==> src/rtl/arc4_pkg.sv <==
// Shared ARC4 definitions for the init, ksa, prga stages and the arc4 top.
package arc4_pkg;

   // PRGA controller states, one per cycle of the per-byte schedule.
   typedef enum logic [3:0] {
      IDLE,
      LEN_A,
      LEN_W,
      I_A,
      J_A,
      WR_I,
      WR_J,
      PAD_A,
      PT_W
   } prga_state_t;

   // Length byte lives at address 0 of both ct and pt messages.
   localparam logic [7:0] LEN_ADDR     = 8'd0;
   localparam int         S_SIZE       = 256;
   localparam int         CYC_PER_BYTE = 6;
   localparam int         HDR_CYC      = 2;

endpackage : arc4_pkg

==> src/rtl/prga.sv <==
// ARC4 pseudo-random generation stage: decrypts a length-prefixed ciphertext
// using the key-scheduled S array, permuting S in place as it goes.
module prga
   import arc4_pkg::*;
(
   input  logic       clk,
   input  logic       rst,
   input  logic       en,
   output logic       rdy,
   output logic [7:0] s_addr,
   input  logic [7:0] s_rddata,
   output logic [7:0] s_wrdata,
   output logic       s_wren,
   output logic [7:0] ct_addr,
   input  logic [7:0] ct_rddata,
   output logic [7:0] pt_addr,
   output logic [7:0] pt_wrdata,
   output logic       pt_wren
);

   prga_state_t state, state_nx;

   logic [7:0] i, j, k, si, sj, len;

   // State register; rst wins over everything, including en.
   always_ff @(posedge clk) begin
      // NOTE: sequential state uses non-blocking assignments so every register
      // samples the pre-edge values regardless of statement order.
      if (rst) state <= IDLE;
      else     state <= state_nx;
   end

   // Datapath registers: indices, swap operands and message length.
   always_ff @(posedge clk) begin
      if (rst) begin
         i   <= '0;
         j   <= '0;
         k   <= '0;
         si  <= '0;
         sj  <= '0;
         len <= '0;
      end else begin
         case (state)
            LEN_W: begin
               len <= ct_rddata;
               if (ct_rddata != 8'd0) begin
                  k <= 8'd1;
                  i <= 8'd1;
                  j <= 8'd0;
               end
            end
            J_A: begin
               si <= s_rddata;
               j  <= j + s_rddata;       // wraps modulo 256
            end
            WR_I: sj <= s_rddata;
            PT_W: begin
               if (k != len) begin
                  k <= k + 8'd1;
                  i <= i + 8'd1;
               end
            end
            default: ;
         endcase
      end
   end

   // Next-state and memory-port decode; every output is idle-low by default.
   always_comb begin
      // NOTE: every signal gets a default before the case so no path leaves
      // one unassigned, which would otherwise infer a latch.
      state_nx  = state;
      rdy       = 1'b0;
      s_addr    = '0;
      s_wrdata  = '0;
      s_wren    = 1'b0;
      ct_addr   = '0;
      pt_addr   = '0;
      pt_wrdata = '0;
      pt_wren   = 1'b0;
      case (state)
         IDLE: begin
            rdy = 1'b1;
            if (en) state_nx = LEN_A;
         end
         LEN_A: begin
            ct_addr  = LEN_ADDR;
            state_nx = LEN_W;
         end
         LEN_W: begin
            // Echo the length into pt[0]; an empty message finishes here.
            pt_addr   = LEN_ADDR;
            pt_wrdata = ct_rddata;
            pt_wren   = 1'b1;
            state_nx  = (ct_rddata == 8'd0) ? IDLE : I_A;
         end
         I_A: begin
            s_addr   = i;
            state_nx = J_A;
         end
         J_A: begin
            // New j is needed as an address this cycle, before it is registered.
            s_addr   = j + s_rddata;
            state_nx = WR_I;
         end
         WR_I: begin
            // S[j] arrives now and goes straight into S[i]; i==j is harmless.
            s_addr   = i;
            s_wrdata = s_rddata;
            s_wren   = 1'b1;
            state_nx = WR_J;
         end
         WR_J: begin
            s_addr   = j;
            s_wrdata = si;
            s_wren   = 1'b1;
            state_nx = PAD_A;
         end
         PAD_A: begin
            s_addr   = si + sj;           // wraps modulo 256
            ct_addr  = k;
            state_nx = PT_W;
         end
         PT_W: begin
            pt_addr   = k;
            pt_wrdata = s_rddata ^ ct_rddata;
            pt_wren   = 1'b1;
            state_nx  = (k == len) ? IDLE : I_A;
         end
         default: state_nx = IDLE;
      endcase
   end

endmodule : prga
==> config.mk <==
export PLATFORM = asap7
export DESIGN_NAME = prga
export DESIGN_NICKNAME = d
export VERILOG_FILES = /design/src/rtl/arc4_pkg.sv /design/src/rtl/prga.sv
export SDC_FILE = /design/constraint.sdc
export NUM_CORES = 1
export LEC_CHECK = 0
export ABC_AREA = 1
export BUFFER_PORTS_ARGS = -buffer_cell BUFx2_ASAP7_75t_R
export CAP_MARGIN = 10
export CORE_MARGIN = 0.75
export CORE_UTILIZATION = 50
export CORNER = TC
export DETAILED_ROUTE_END_ITERATION = 16
export PLACE_DENSITY_LB_ADDON = 0.08
export SYNTH_ARGS = -nofsm -noshare
export SYNTH_HDL_FRONTEND = slang
export SYNTH_SLANG_ARGS = --single-unit
==> constraint.sdc <==
# times in ps, capacitances in fF
create_clock -name clk -period 995 [get_ports clk]
set_clock_uncertainty 15 [all_clocks]
set_input_delay 199 -clock clk [delete_from_list [all_inputs] [get_ports clk]]
set_output_delay 199 -clock clk [all_outputs]
set_load 5 [all_outputs]
# Word level (Yosys, flattened, before mapping)
# Index checks and enable logic that the tools add are counted.
[word_totals] ramBits=0 latchBits=0 memories=0 wordCells=54 romBits=0 regBits=52
[classes] shift=0 reduce_logical=10 eq_ne=13 multipliers=0 n_div=0 n_lt_le_gt_ge=0 bitwise=1 add_sub_neg=4 mux=19
[ops] op="8-bit one-hot mux with 2 select lines" n=5
[ops] op="8-bit 2-to-1 mux" n=6
[ops] op="4-bit one-hot mux with 9 select lines" n=1
[ops] op="8-bit one-hot mux with 4 select lines" n=1
[ops] op="8-bit by 1-bit adder with 8-bit output (second input constant)" n=2
[ops] op="8-bit adder" n=2
[ops] op="4-bit by 3-bit == test with 1-bit output (second input constant)" n=4
[ops] op="4-bit by 2-bit == test with 1-bit output (second input constant)" n=2
[ops] op="8-bit == test" n=1
[ops] op="8-bit logical NOT" n=1
[ops] op="8-bit != test" n=1
[ops] op="8-bit nonzero test" n=1
[ops] op="8-bit bitwise XOR" n=1
[ops] op="2-bit != test (second input constant)" n=3
[ops] op="2-bit OR reduction" n=3
[ops] op="4-bit by 1-bit == test with 1-bit output (second input constant)" n=1
[ops] op="4-bit == test (second input constant)" n=1
[ops] op="4-bit logical NOT" n=1
[ops] op="2-bit 2-to-1 mux" n=2
[ops] op="4-bit 2-to-1 mux" n=1
[ops] op="2-bit nonzero test" n=2
[ops] op="1-bit 2-to-1 mux" n=3
[ops] op="3-bit AND reduction" n=1
[ops] op="2-bit AND reduction" n=1

# Logic depth before layout (Yosys ltp)
# Gate-level depths: netlist of run 1.
[depth] depth_word=3 ltp_mapped=10 ltp_nobuf=9

# Worst setup path before layout of run 1
# No wires, ideal clock.
[synth_timing] path_kind="input -> output" from="in s_rddata[0]" to="out s_addr[6]" arrival_time_ps=380.2 cell_stages=9 setup_slack_ps=400.8 n_path_buf=0 path_cell_list="INVx1 NOR2x1 FAx1 INVx1 AND3x1 NAND2x1 AOI21x1 OAI21x1 NAND2x1"
[synth_between] elab_chain_cells=2
[synth_rtl] item="from (decl)" line="prga.sv:11" text="input logic [7:0] s_rddata,"
[synth_rtl] item="8-bit adder" line="prga.sv:103" text="s_addr = j + s_rddata;"
[synth_rtl] item="8-bit one-hot mux with 4 select lines" line="prga.sv:81" text="case (state)"
[synth_rtl] item="to (decl)" line="prga.sv:10" text="output logic [7:0] s_addr,"
# Every way passes these cells.

# Worst setup path in the final report of run 1
[layout_timing] from="reg state[0]" to="out s_addr[2]"
[layout_between] elab_chain_cells=3 word_cells_on_any_way=7 classes_between="eq/ne: 5; mux: 1; reduce/logical: 1"
[layout_rtl] item="from (decl)" line="prga.sv:21" text="prga_state_t state, state_nx;"
[layout_rtl] item="from (signal assigned)" line="prga.sv:30" text="else state <= state_nx;"
[layout_rtl] item="4-bit by 3-bit == test with 1-bit output or 4-bit by 2-bit == test with 1-bit output (tied branches)" line="prga.sv:81"
[layout_rtl] item="2-bit OR reduction (no source line)"
[layout_rtl] item="8-bit one-hot mux with 4 select lines *" line="prga.sv:81"
# Every way passes the cells marked *; elsewhere a longest branch is shown, timed or not.

==> results of run 1 <==
==> cell type report <==
type / count / area share, %
Clock buffer: 8 / 1.671
Inverter: 65 / 4.370
Multi-Input combinational cell: 384 / 61.29
Sequential cell: 52 / 22.28
Tap cell: 82 / 3.513
Timing Repair Buffer: 63 / 6.877
==> synth_stat cells <==
library cell	count
AND2x2	8
AND2x4	2
AND3x1	3
AO21x1	34
AO221x1	1
AOI211x1	1
AOI21x1	62
AOI22x1	3
BUFx12f	2
BUFx2	21
BUFx3	9
BUFx4f	1
BUFx6f	2
DFFHQNx1	52
FAx1	2
INVx1	59
INVx2	3
INVx3	3
NAND2x1	83
NAND2x2	2
NAND3x1	3
NOR2x1	59
NOR2x2	5
NOR3x1	1
OA211x2	2
OA21x2	13
OA22x2	1
OAI21x1	41
OAI22x1	8
OR2x2	2
OR3x1	4
OR4x1	4
XNOR2x2	23
XOR2x2	17
==> registers in the layout (all words and copies together), names as in the netlist <==
register	count
k	8
len	8
j	8
si	8
state	4
sj	8
i	8
==> per-stage QoR <==
step | hold slack (ps) | instance area [um2] | util, % | power [mW] | instances
2_1_floorplan | 36.60 | 63.10 | - | 0.1229 | 536
3_3_place_gp | 38.05 | 66.78 | 53.96 | 0.1274 | 645
3_5_place_dp | 38.50 | 66.92 | 54.08 | 0.1283 | 646
4_1_cts | 37.93 | 68.06 | 55.00 | 0.1688 | 654
5_1_grt | 40.02 | 68.06 | 55.00 | 0.1729 | 654
6_report | 37.77 | 68.06 | 55.00 | 0.1677 | 654
==> critical path, cell delays in order (launching register included) <==
cell,delay [ps]
DFFHQNx1,88
NAND2x2,22
NOR2x1,60
INVx1,94
AO21x1,41
AO21x1,27
AND2x2,25
OAI21x1,8
BUFx2,34
==> where the power goes <==
group	internal (mW)	total, mW	switching (mW)
Sequential	0.0671	0.0720	0.00491
Clock	0.0220	0.0424	0.0205
Combinational	0.0196	0.0533	0.0336
Total	0.109	0.168	0.0590
==> cell families after synthesis <==
kind of cell,count (synthesis)
flip-flops,52
XOR/XNOR,40
AO/OA/AOI/OAI,166
buffers and inverters,100
adder cells (fa/ha/maj),2
AND/OR/NAND/NOR,176
==> how the worst min path moves through the flow <==
stage                     startpoint    to  slack (ps)  cells past startpoint
after floorplan                 i[2]  i[2]          37                      1
after global placement          i[2]  i[2]          38                      1
after detailed placement        i[2]  i[2]          39                      1
after CTS                       i[2]  i[2]          38                      1
after global routing            i[2]  i[2]          40                      1
final                           i[2]  i[2]          38                      1
==> metal layers <==
| layer | vias up | GRT usage [%] |
|---|---|---|
| M4 | 30 | 2.307 |
| M7 | - | 0 |
| M2 | 2367 | 21.81 |
| M5 | 0 | 1.616 |
| M6 | 0 | 0 |
| M3 | 166 | 20.72 |
| M1 | 1775 | - |
==> results.py, run 1 <==
metrics = {
    "detailed_routing": {
        "m4_wirelength_um": 83,
        "wl_per_cell_um": 1.910,
        "first_pass_iters": 3,
        "wl_m3_um": 631,
        "drtIter0Drc": 50,
        "viasPerCell": 6.633,
        "drtAntennaViolNets": 0,
        "wirelength_m2_um": 511,
        "vias": 4338,
        "drc": 0,
        "highest_layer": "M5",
        "wl_um": 1249,
    },
    "worst_setup_path": {
        "worstPathArrival_ps": 463,
        "r2r_start": "state[0]",
        "crit_path_max_fanout": 15,
        "reg2reg_depth": 9,
        "startpoint_type": "flip-flop",
        "timing.rr.end": "k[0]",
        "startpoint": "state[0]",
        "critPathCapture": "s_addr[2]",
        "regToRegSetupSlack_ps": 575,
        "endpoint_kind": "primary output",
        "required_ps": 781,
        "path_class": "reg -> out",
    },
    "logic_synthesis": {
        "synth-simple-area-share_pct": 25.79,
        "synth_fp_nets": 557,
        "synth-seq-cells": 52,
        "ys_seq_area_share_pct": 24.03,
        "synth_top_area_cell": "DFFHQNx1",
        "synth_adder_area_share_pct": 0.6470,
        "synth_compound_area_share_pct": 29.51,
        "syn_area_um2": 63.10,
        "netlist-cell-type-count": 34,
        "synthCells": 536,
        "synth_comb_area_leader": "compound AO/OA/AOI/OAI gates",
        "yosys-top-cells-area": "DFFHQNx1 (24%), NAND2x1 (12%), AOI21x1 (11%)",
        "yosysTopAreaCellShare_pct": 24.03,
        "yosys_warnings": 1,
        "synth-xor-area-share_pct": 10.17,
        "postSynthAreaPerCell_um2": 0.1177,
    },
    "cells_and_area": {
        "final_cell_mix": "NAND2x1 (83), AOI21x1 (62), BUFx2 (62), INVx1 (59), NOR2x1 (59)",
        "fill_cells": 710,
        "antenna_cells": 0,
        "final_common_cell": "NAND2x1",
        "area_delta_synth_final_pct": 7.856,
        "multi_input_comb_area_um2": 41.71,
        "regArea_um2": 15.16,
        "drive_gt1_share_pct": 26.57,
        "nets": 592,
    },
    "clock_network": {
        "htree_num_levels": 2,
        "clock_path_buffers": 2,
        "cts_root_buffer": "BUFx4",
        "postCtsSetupRepairBufs": 0,
        "cts_resized": 0,
        "cts_tree": "done",
        "hold_buffers": 0,
        "clk_latency_ps": 60,
        "clock_sinks": 52,
        "clkTransAtPathRegs_ps": 30,
        "cts_inserted_buffers": 5,
    },
    "global_routing": {
        "grt_start_max_net_pins": 39,
        "gr-usage-all-layers_pct": 9.630,
        "grt_remaining_overflow": 0,
        "grt_pass1_vias": 4261,
        "grt_pass1_wl_um": 2027,
    },
    "timing": {
        "maxSlewHeadroom_pct": 27.86,
        "hold_viol_final": 0,
        "setup_ws_ps": 318.3,
        "rsz0062_at_grt": "no",
        "final.period_utilization_pct": 68.01,
        "maxSlewViolCount": 0,
        "post-route-min-period_ps": 676.7,
        "max_freq_mhz": 1478,
        "worst_slew_pin_slew_ps": 230.9,
        "setup_viol": 0,
        "finalSetupTns_ps": 0,
    },
    "status": {
        "outcome": "complete, no violations",
    },
    "floorplan": {
        "io_pins": 62,
        "die_h_um": 12.73,
        "core_area_um2": 123.7,
        "start_util_pct": 51.00,
        "fp.dieW_um": 12.73,
        "row_count": 41,
        "die-area_um2": 162.2,
    },
    "power_and_ir_drop": {
        "leakage_nw": 62.49,
        "p_per_area_nw_per_um2": 2465,
        "ir_drop_mv": 1.005,
    },
    "place": {
        "gp_congestion": 0.5971,
        "place_hpwl_um": 990.9,
        "place_ws_ps": 337.8,
        "port-buffer-count": 61,
    },
    "run": {
        "drv_cap": 0,
    },
    "worst_hold_path": {
        "hold_class": "reg -> reg",
    },
}
No activity file was read; power rests on OpenSTA's default activity.
==> inputs of run 2 (changes only) <==
- clock period: 995 -> 552 ps (I/O delays scaled with it)
==> run 2 against run 1 <==
Against the previous run:
- flip-flop and latch count unchanged
- largest cell class unchanged
- highest routed layer unchanged
- largest power group unchanged
- cell count increased by 0.61%
- sequential share of layout area down 0.076 points
==> results.py, run 2 (same netlist as run 1, synthesis figures left out) <==
metrics = {
    "detailed_routing": {
        "wirelength_m2_um": 508,
        "wl_m3_um": 632,
        "viasPerCell": 6.655,
        "drtIter0Drc": 39,
        "drtAntennaViolNets": 0,
        "drc": 0,
        "m4_wirelength_um": 88,
        "first_pass_iters": 4,
        "wl_um": 1259,
        "wl_per_cell_um": 1.913,
        "vias": 4379,
    },
    "floorplan": {
        "fp.dieW_um": 12.73,
        "io_pins": 62,
        "core_area_um2": 123.7,
        "die-area_um2": 162.2,
        "row_count": 41,
        "start_util_pct": 51.00,
        "die_h_um": 12.73,
    },
    "global_routing": {
        "grt_pass1_wl_um": 2024,
        "grt_pass1_vias": 4298,
        "grt_remaining_overflow": 0,
        "gr-usage-all-layers_pct": 9.643,
        "grt_start_max_net_pins": 29,
    },
    "timing": {
        "rsz0062_at_grt": "no",
        "hold_viol_final": 0,
        "final.period_utilization_pct": 94.47,
        "setup_ws_ps": 30.51,
        "post-route-min-period_ps": 521.5,
        "max_freq_mhz": 1918,
        "worst_slew_pin_slew_ps": 120.9,
        "finalSetupTns_ps": 0,
        "maxSlewViolCount": 0,
        "maxSlewHeadroom_pct": 62.23,
        "setup_viol": 0,
    },
    "cells_and_area": {
        "area_delta_synth_final_pct": 8.226,
        "fin_area_um2": 68.29,
        "fill_cells": 702,
        "final_common_cell": "NAND2x1",
        "antenna_cells": 0,
        "drive_gt1_share_pct": 27.08,
        "final_cell_mix": "NAND2x1 (83), AOI21x1 (62), BUFx2 (61), INVx1 (59), NOR2x1 (59)",
        "nets": 596,
        "fin_cells": 658,
    },
    "clock_network": {
        "cts_resized": 0,
        "clock_path_buffers": 2,
        "cts_root_buffer": "BUFx4",
        "clkTransAtPathRegs_ps": 30,
        "cts_inserted_buffers": 5,
        "hold_buffers": 0,
        "htree_num_levels": 2,
        "clock_sinks": 52,
        "postCtsSetupRepairBufs": 0,
        "clk_latency_ps": 60,
        "cts_tree": "done",
    },
    "power_and_ir_drop": {
        "ir_drop_mv": 2.155,
        "power_mw": 0.2964,
        "leakage_nw": 63.07,
        "p_per_area_nw_per_um2": 4341,
    },
    "worst_setup_path": {
        "cp_cell_sequence": "INVx1 -> NOR2x1 -> AND2x4 -> AOI21x1 -> INVx3 -> AOI22x1 -> AND2x2 -> OAI21x1 -> BUFx2",
        "path_class": "reg -> out",
        "cp_slowest_cell": "DFFHQNx1",
        "regToRegSetupSlack_ps": 174,
        "cp_num_buf_inv": 3,
        "endpoint_kind": "primary output",
        "startpoint_type": "flip-flop",
        "critPathTopFamily": "simple AND/OR/NAND/NOR gates",
        "slowest_delay_ps": 72,
        "crit_path_max_fanout": 14,
        "required_ps": 427,
        "worstPathArrival_ps": 396,
    },
    "place": {
        "place_ws_ps": 78.18,
        "dp.cells": 650,
        "placed_cell_area_um2": 67.27,
        "gp_congestion": 0.6168,
        "port-buffer-count": 61,
        "place_hpwl_um": 999.9,
    },
    "worst_hold_path": {
        "hold_class": "reg -> reg",
    },
    "run": {
        "drv_cap": 0,
    },
    "status": {
        "outcome": "complete, no violations",
    },
}
-- run 2: changes by cell type in the layout (fill, tap and decap cells not counted), sizes merged --
cell,previous run,this run
INV,65,66
BUF,71,74
-- run 2: cell type report --
| type | count | area [um2] | area share [%] |
|---|---|---|---|
| well taps | 82 | 2.391 | 3.501 |
| clock inverters | 1 | 0.1021 | 0.1494 |
| flip-flops and latches | 52 | 15.16 | 22.20 |
| repair buffers | 67 | 5.030 | 7.366 |
| inverters | 65 | 2.974 | 4.355 |
| clock buffers | 7 | 0.9185 | 1.345 |
| multi-input cells | 384 | 41.71 | 61.08 |
-- run 2: final timing paths --
path                    end     start  cells past startpoint
hold / removal         i[2]      i[2]                      1
setup / recovery  s_addr[2]  state[3]                      9
hold reg to reg        i[2]      i[2]                      1
setup reg to reg       k[0]  state[0]                      9
-- run 2: where the power goes --
group | leakage, nW | total [mW] | switching [mW] | internal (mW)
logic | 50.3 | 0.0954 | 0.0604 | 0.0350
registers | 11.4 | 0.130 | 0.00901 | 0.121
clock network | 1.34 | 0.0711 | 0.0382 | 0.0329
-- run 2: routing by layer --
layer	vias up	GRT usage [%]	share of wire, %
M7	-	0	0
M6	0	0	0
M5	0	2.283	2.3
M4	36	2.577	7.0
M3	200	20.55	50
M2	2359	21.28	40
M1	1784	-	-
-- run 2: stage by stage --
step	hold slack (ps)	utilization, %
floorplan	36.60	-
global placement	38.07	54.37
detailed placement	38.28	54.37
CTS	37.71	55.19
global route	39.09	55.19
finish	37.26	55.19
==> inputs of run 3 (changes only) <==
- CORE_ASPECT_RATIO: default -> 1.5
- CORE_MARGIN: 0.75 -> default
- CORE_UTILIZATION: 50 -> 54
==> run 3 against run 2 <==
Against the previous run:
- design area is 0.68% higher
- utilization increased by 5.5 points
- combinational power up 1%
- count of clock-buffer cells in the layout rose by 1
- sequential power about the same
- global-route usage rose by 0.61 points
- power up 2.6%
- critical endpoint unchanged
- largest power group unchanged
==> results.py, run 3 (same netlist as run 1, synthesis figures left out) <==
metrics = {
    "status": {
        "outcome": "complete, no violations",
    },
    "floorplan": {
        "core_area_um2": 113.4,
        "row_count": 48,
        "start_util_pct": 55.66,
        "fp.dieW_um": 10.83,
        "die-area_um2": 165.0,
        "io_pins": 62,
        "die_h_um": 15.24,
    },
    "place": {
        "gp_congestion": 0.5294,
        "place_ws_ps": 76.34,
        "place_hpwl_um": 1085,
        "port-buffer-count": 61,
    },
    "cells_and_area": {
        "nets": 596,
        "area_delta_synth_final_pct": 8.965,
        "antenna_cells": 0,
        "final_cell_mix": "NAND2x1 (83), AOI21x1 (62), BUFx2 (62), INVx1 (59), NOR2x1 (59)",
        "drive_gt1_share_pct": 27.08,
        "final_common_cell": "NAND2x1",
    },
    "power_and_ir_drop": {
        "leakage_nw": 63.04,
        "power_mw": 0.3043,
        "p_per_area_nw_per_um2": 4425,
        "ir_drop_mv": 1.462,
    },
    "detailed_routing": {
        "drtIter0Drc": 43,
        "drc": 0,
        "viasPerCell": 6.659,
        "vias": 4475,
        "drtAntennaViolNets": 0,
        "wl_per_cell_um": 1.975,
        "first_pass_iters": 3,
        "wl_um": 1327,
    },
    "worst_setup_path": {
        "r2r_start": "state[0]",
        "regToRegSetupSlack_ps": 217,
        "slowest_delay_ps": 73,
        "critPathTopFamily": "simple AND/OR/NAND/NOR gates",
        "startpoint_type": "flip-flop",
        "reg2reg_depth": 7,
        "endpoint_kind": "primary output",
        "worstPathArrival_ps": 403,
        "required_ps": 427,
        "cp_cell_sequence": "INVx1 -> NOR2x1 -> AND2x4 -> AOI21x1 -> INVx3 -> AOI22x1 -> AND2x2 -> OAI21x1 -> BUFx2",
        "cp_num_buf_inv": 3,
        "path_class": "reg -> out",
        "crit_path_max_fanout": 14,
        "timing.rr.end": "k[0]",
        "cp_slowest_cell": "DFFHQNx1",
    },
    "worst_hold_path": {
        "hold_class": "reg -> reg",
        "hold-path-cell-count": 1,
        "hold_start": "i[2]",
        "holdPathEnd": "i[2]",
    },
    "timing": {
        "maxSlewHeadroom_pct": 66.25,
        "max_freq_mhz": 1892,
        "finalSetupTns_ps": 0,
        "final.period_utilization_pct": 95.76,
        "hold_viol_final": 0,
        "maxSlewViolCount": 0,
        "setup_ws_ps": 23.42,
        "worst_slew_pin_slew_ps": 108.0,
        "setup_viol": 0,
        "post-route-min-period_ps": 528.6,
        "whs_ps": 38.59,
        "rsz0062_at_grt": "no",
    },
    "global_routing": {
        "grt_remaining_overflow": 0,
        "grt_pass1_vias": 4268,
        "grt_pass1_wl_um": 2108,
        "gr-usage-all-layers_pct": 10.25,
        "grt_start_max_net_pins": 26,
    },
    "clock_network": {
        "clock_path_buffers": 2,
        "cts_resized": 0,
        "postCtsSetupRepairBufs": 0,
        "cts_tree": "done",
        "hold_buffers": 0,
        "htree_num_levels": 2,
        "cts_inserted_buffers": 5,
        "clk_latency_ps": 60,
        "cts_root_buffer": "BUFx4",
        "clock_sinks": 52,
        "clkTransAtPathRegs_ps": 31,
    },
    "run": {
        "drv_cap": 0,
    },
}
## run 3: cell count changes in the layout (fill, tap and decap cells not counted), sizes merged
cell / change
BUF: +1
INV: -1
## run 3: worst max-delay path by stage
stage,cells past startpoint,end,startpoint
2_1_floorplan,9,s_addr[6],s_rddata[0]
3_3_place_gp,10,s_addr[2],s_rddata[0]
3_5_place_dp,10,s_addr[2],s_rddata[0]
4_1_cts,9,s_addr[2],state[3]
5_1_grt,9,s_addr[2],state[3]
6_report,9,s_addr[2],state[3]
## run 3: per-stage QoR
step / std cells / utilization [%] / area (um2)
after global placement: 664 / 59.65 / 67.62
after global routing: 672 / 60.65 / 68.76
after CTS: 672 / 60.65 / 68.76
after floorplan: 536 / - / 63.10
final: 672 / 60.65 / 68.76
after detailed placement: 664 / 59.65 / 67.62
## run 3: final cells by class
| class | instances | area (um2) |
|---|---|---|
| repair buffers | 67 | 4.972 |
| multi-input cells | 384 | 41.71 |
| well taps | 96 | 2.799 |
| inverters | 65 | 2.974 |
| clock buffers | 8 | 1.137 |
| flip-flops and latches | 52 | 15.16 |
| fillers | 661 | 44.61 |
## run 3: layer usage
layer	vias up	track usage, %	wire, um
M7	-	0	0
M6	0	0	0
M5	0	2.808	46
M4	58	1.973	79
M3	204	24.33	765
M2	2430	19.69	435
M1	1783	-	-
## run 3: power by group
group	internal [mW]	switching [mW]
sequential	0.121	0.00900
combinational	0.0350	0.0614
clock	0.0396	0.0383
total	0.196	0.109
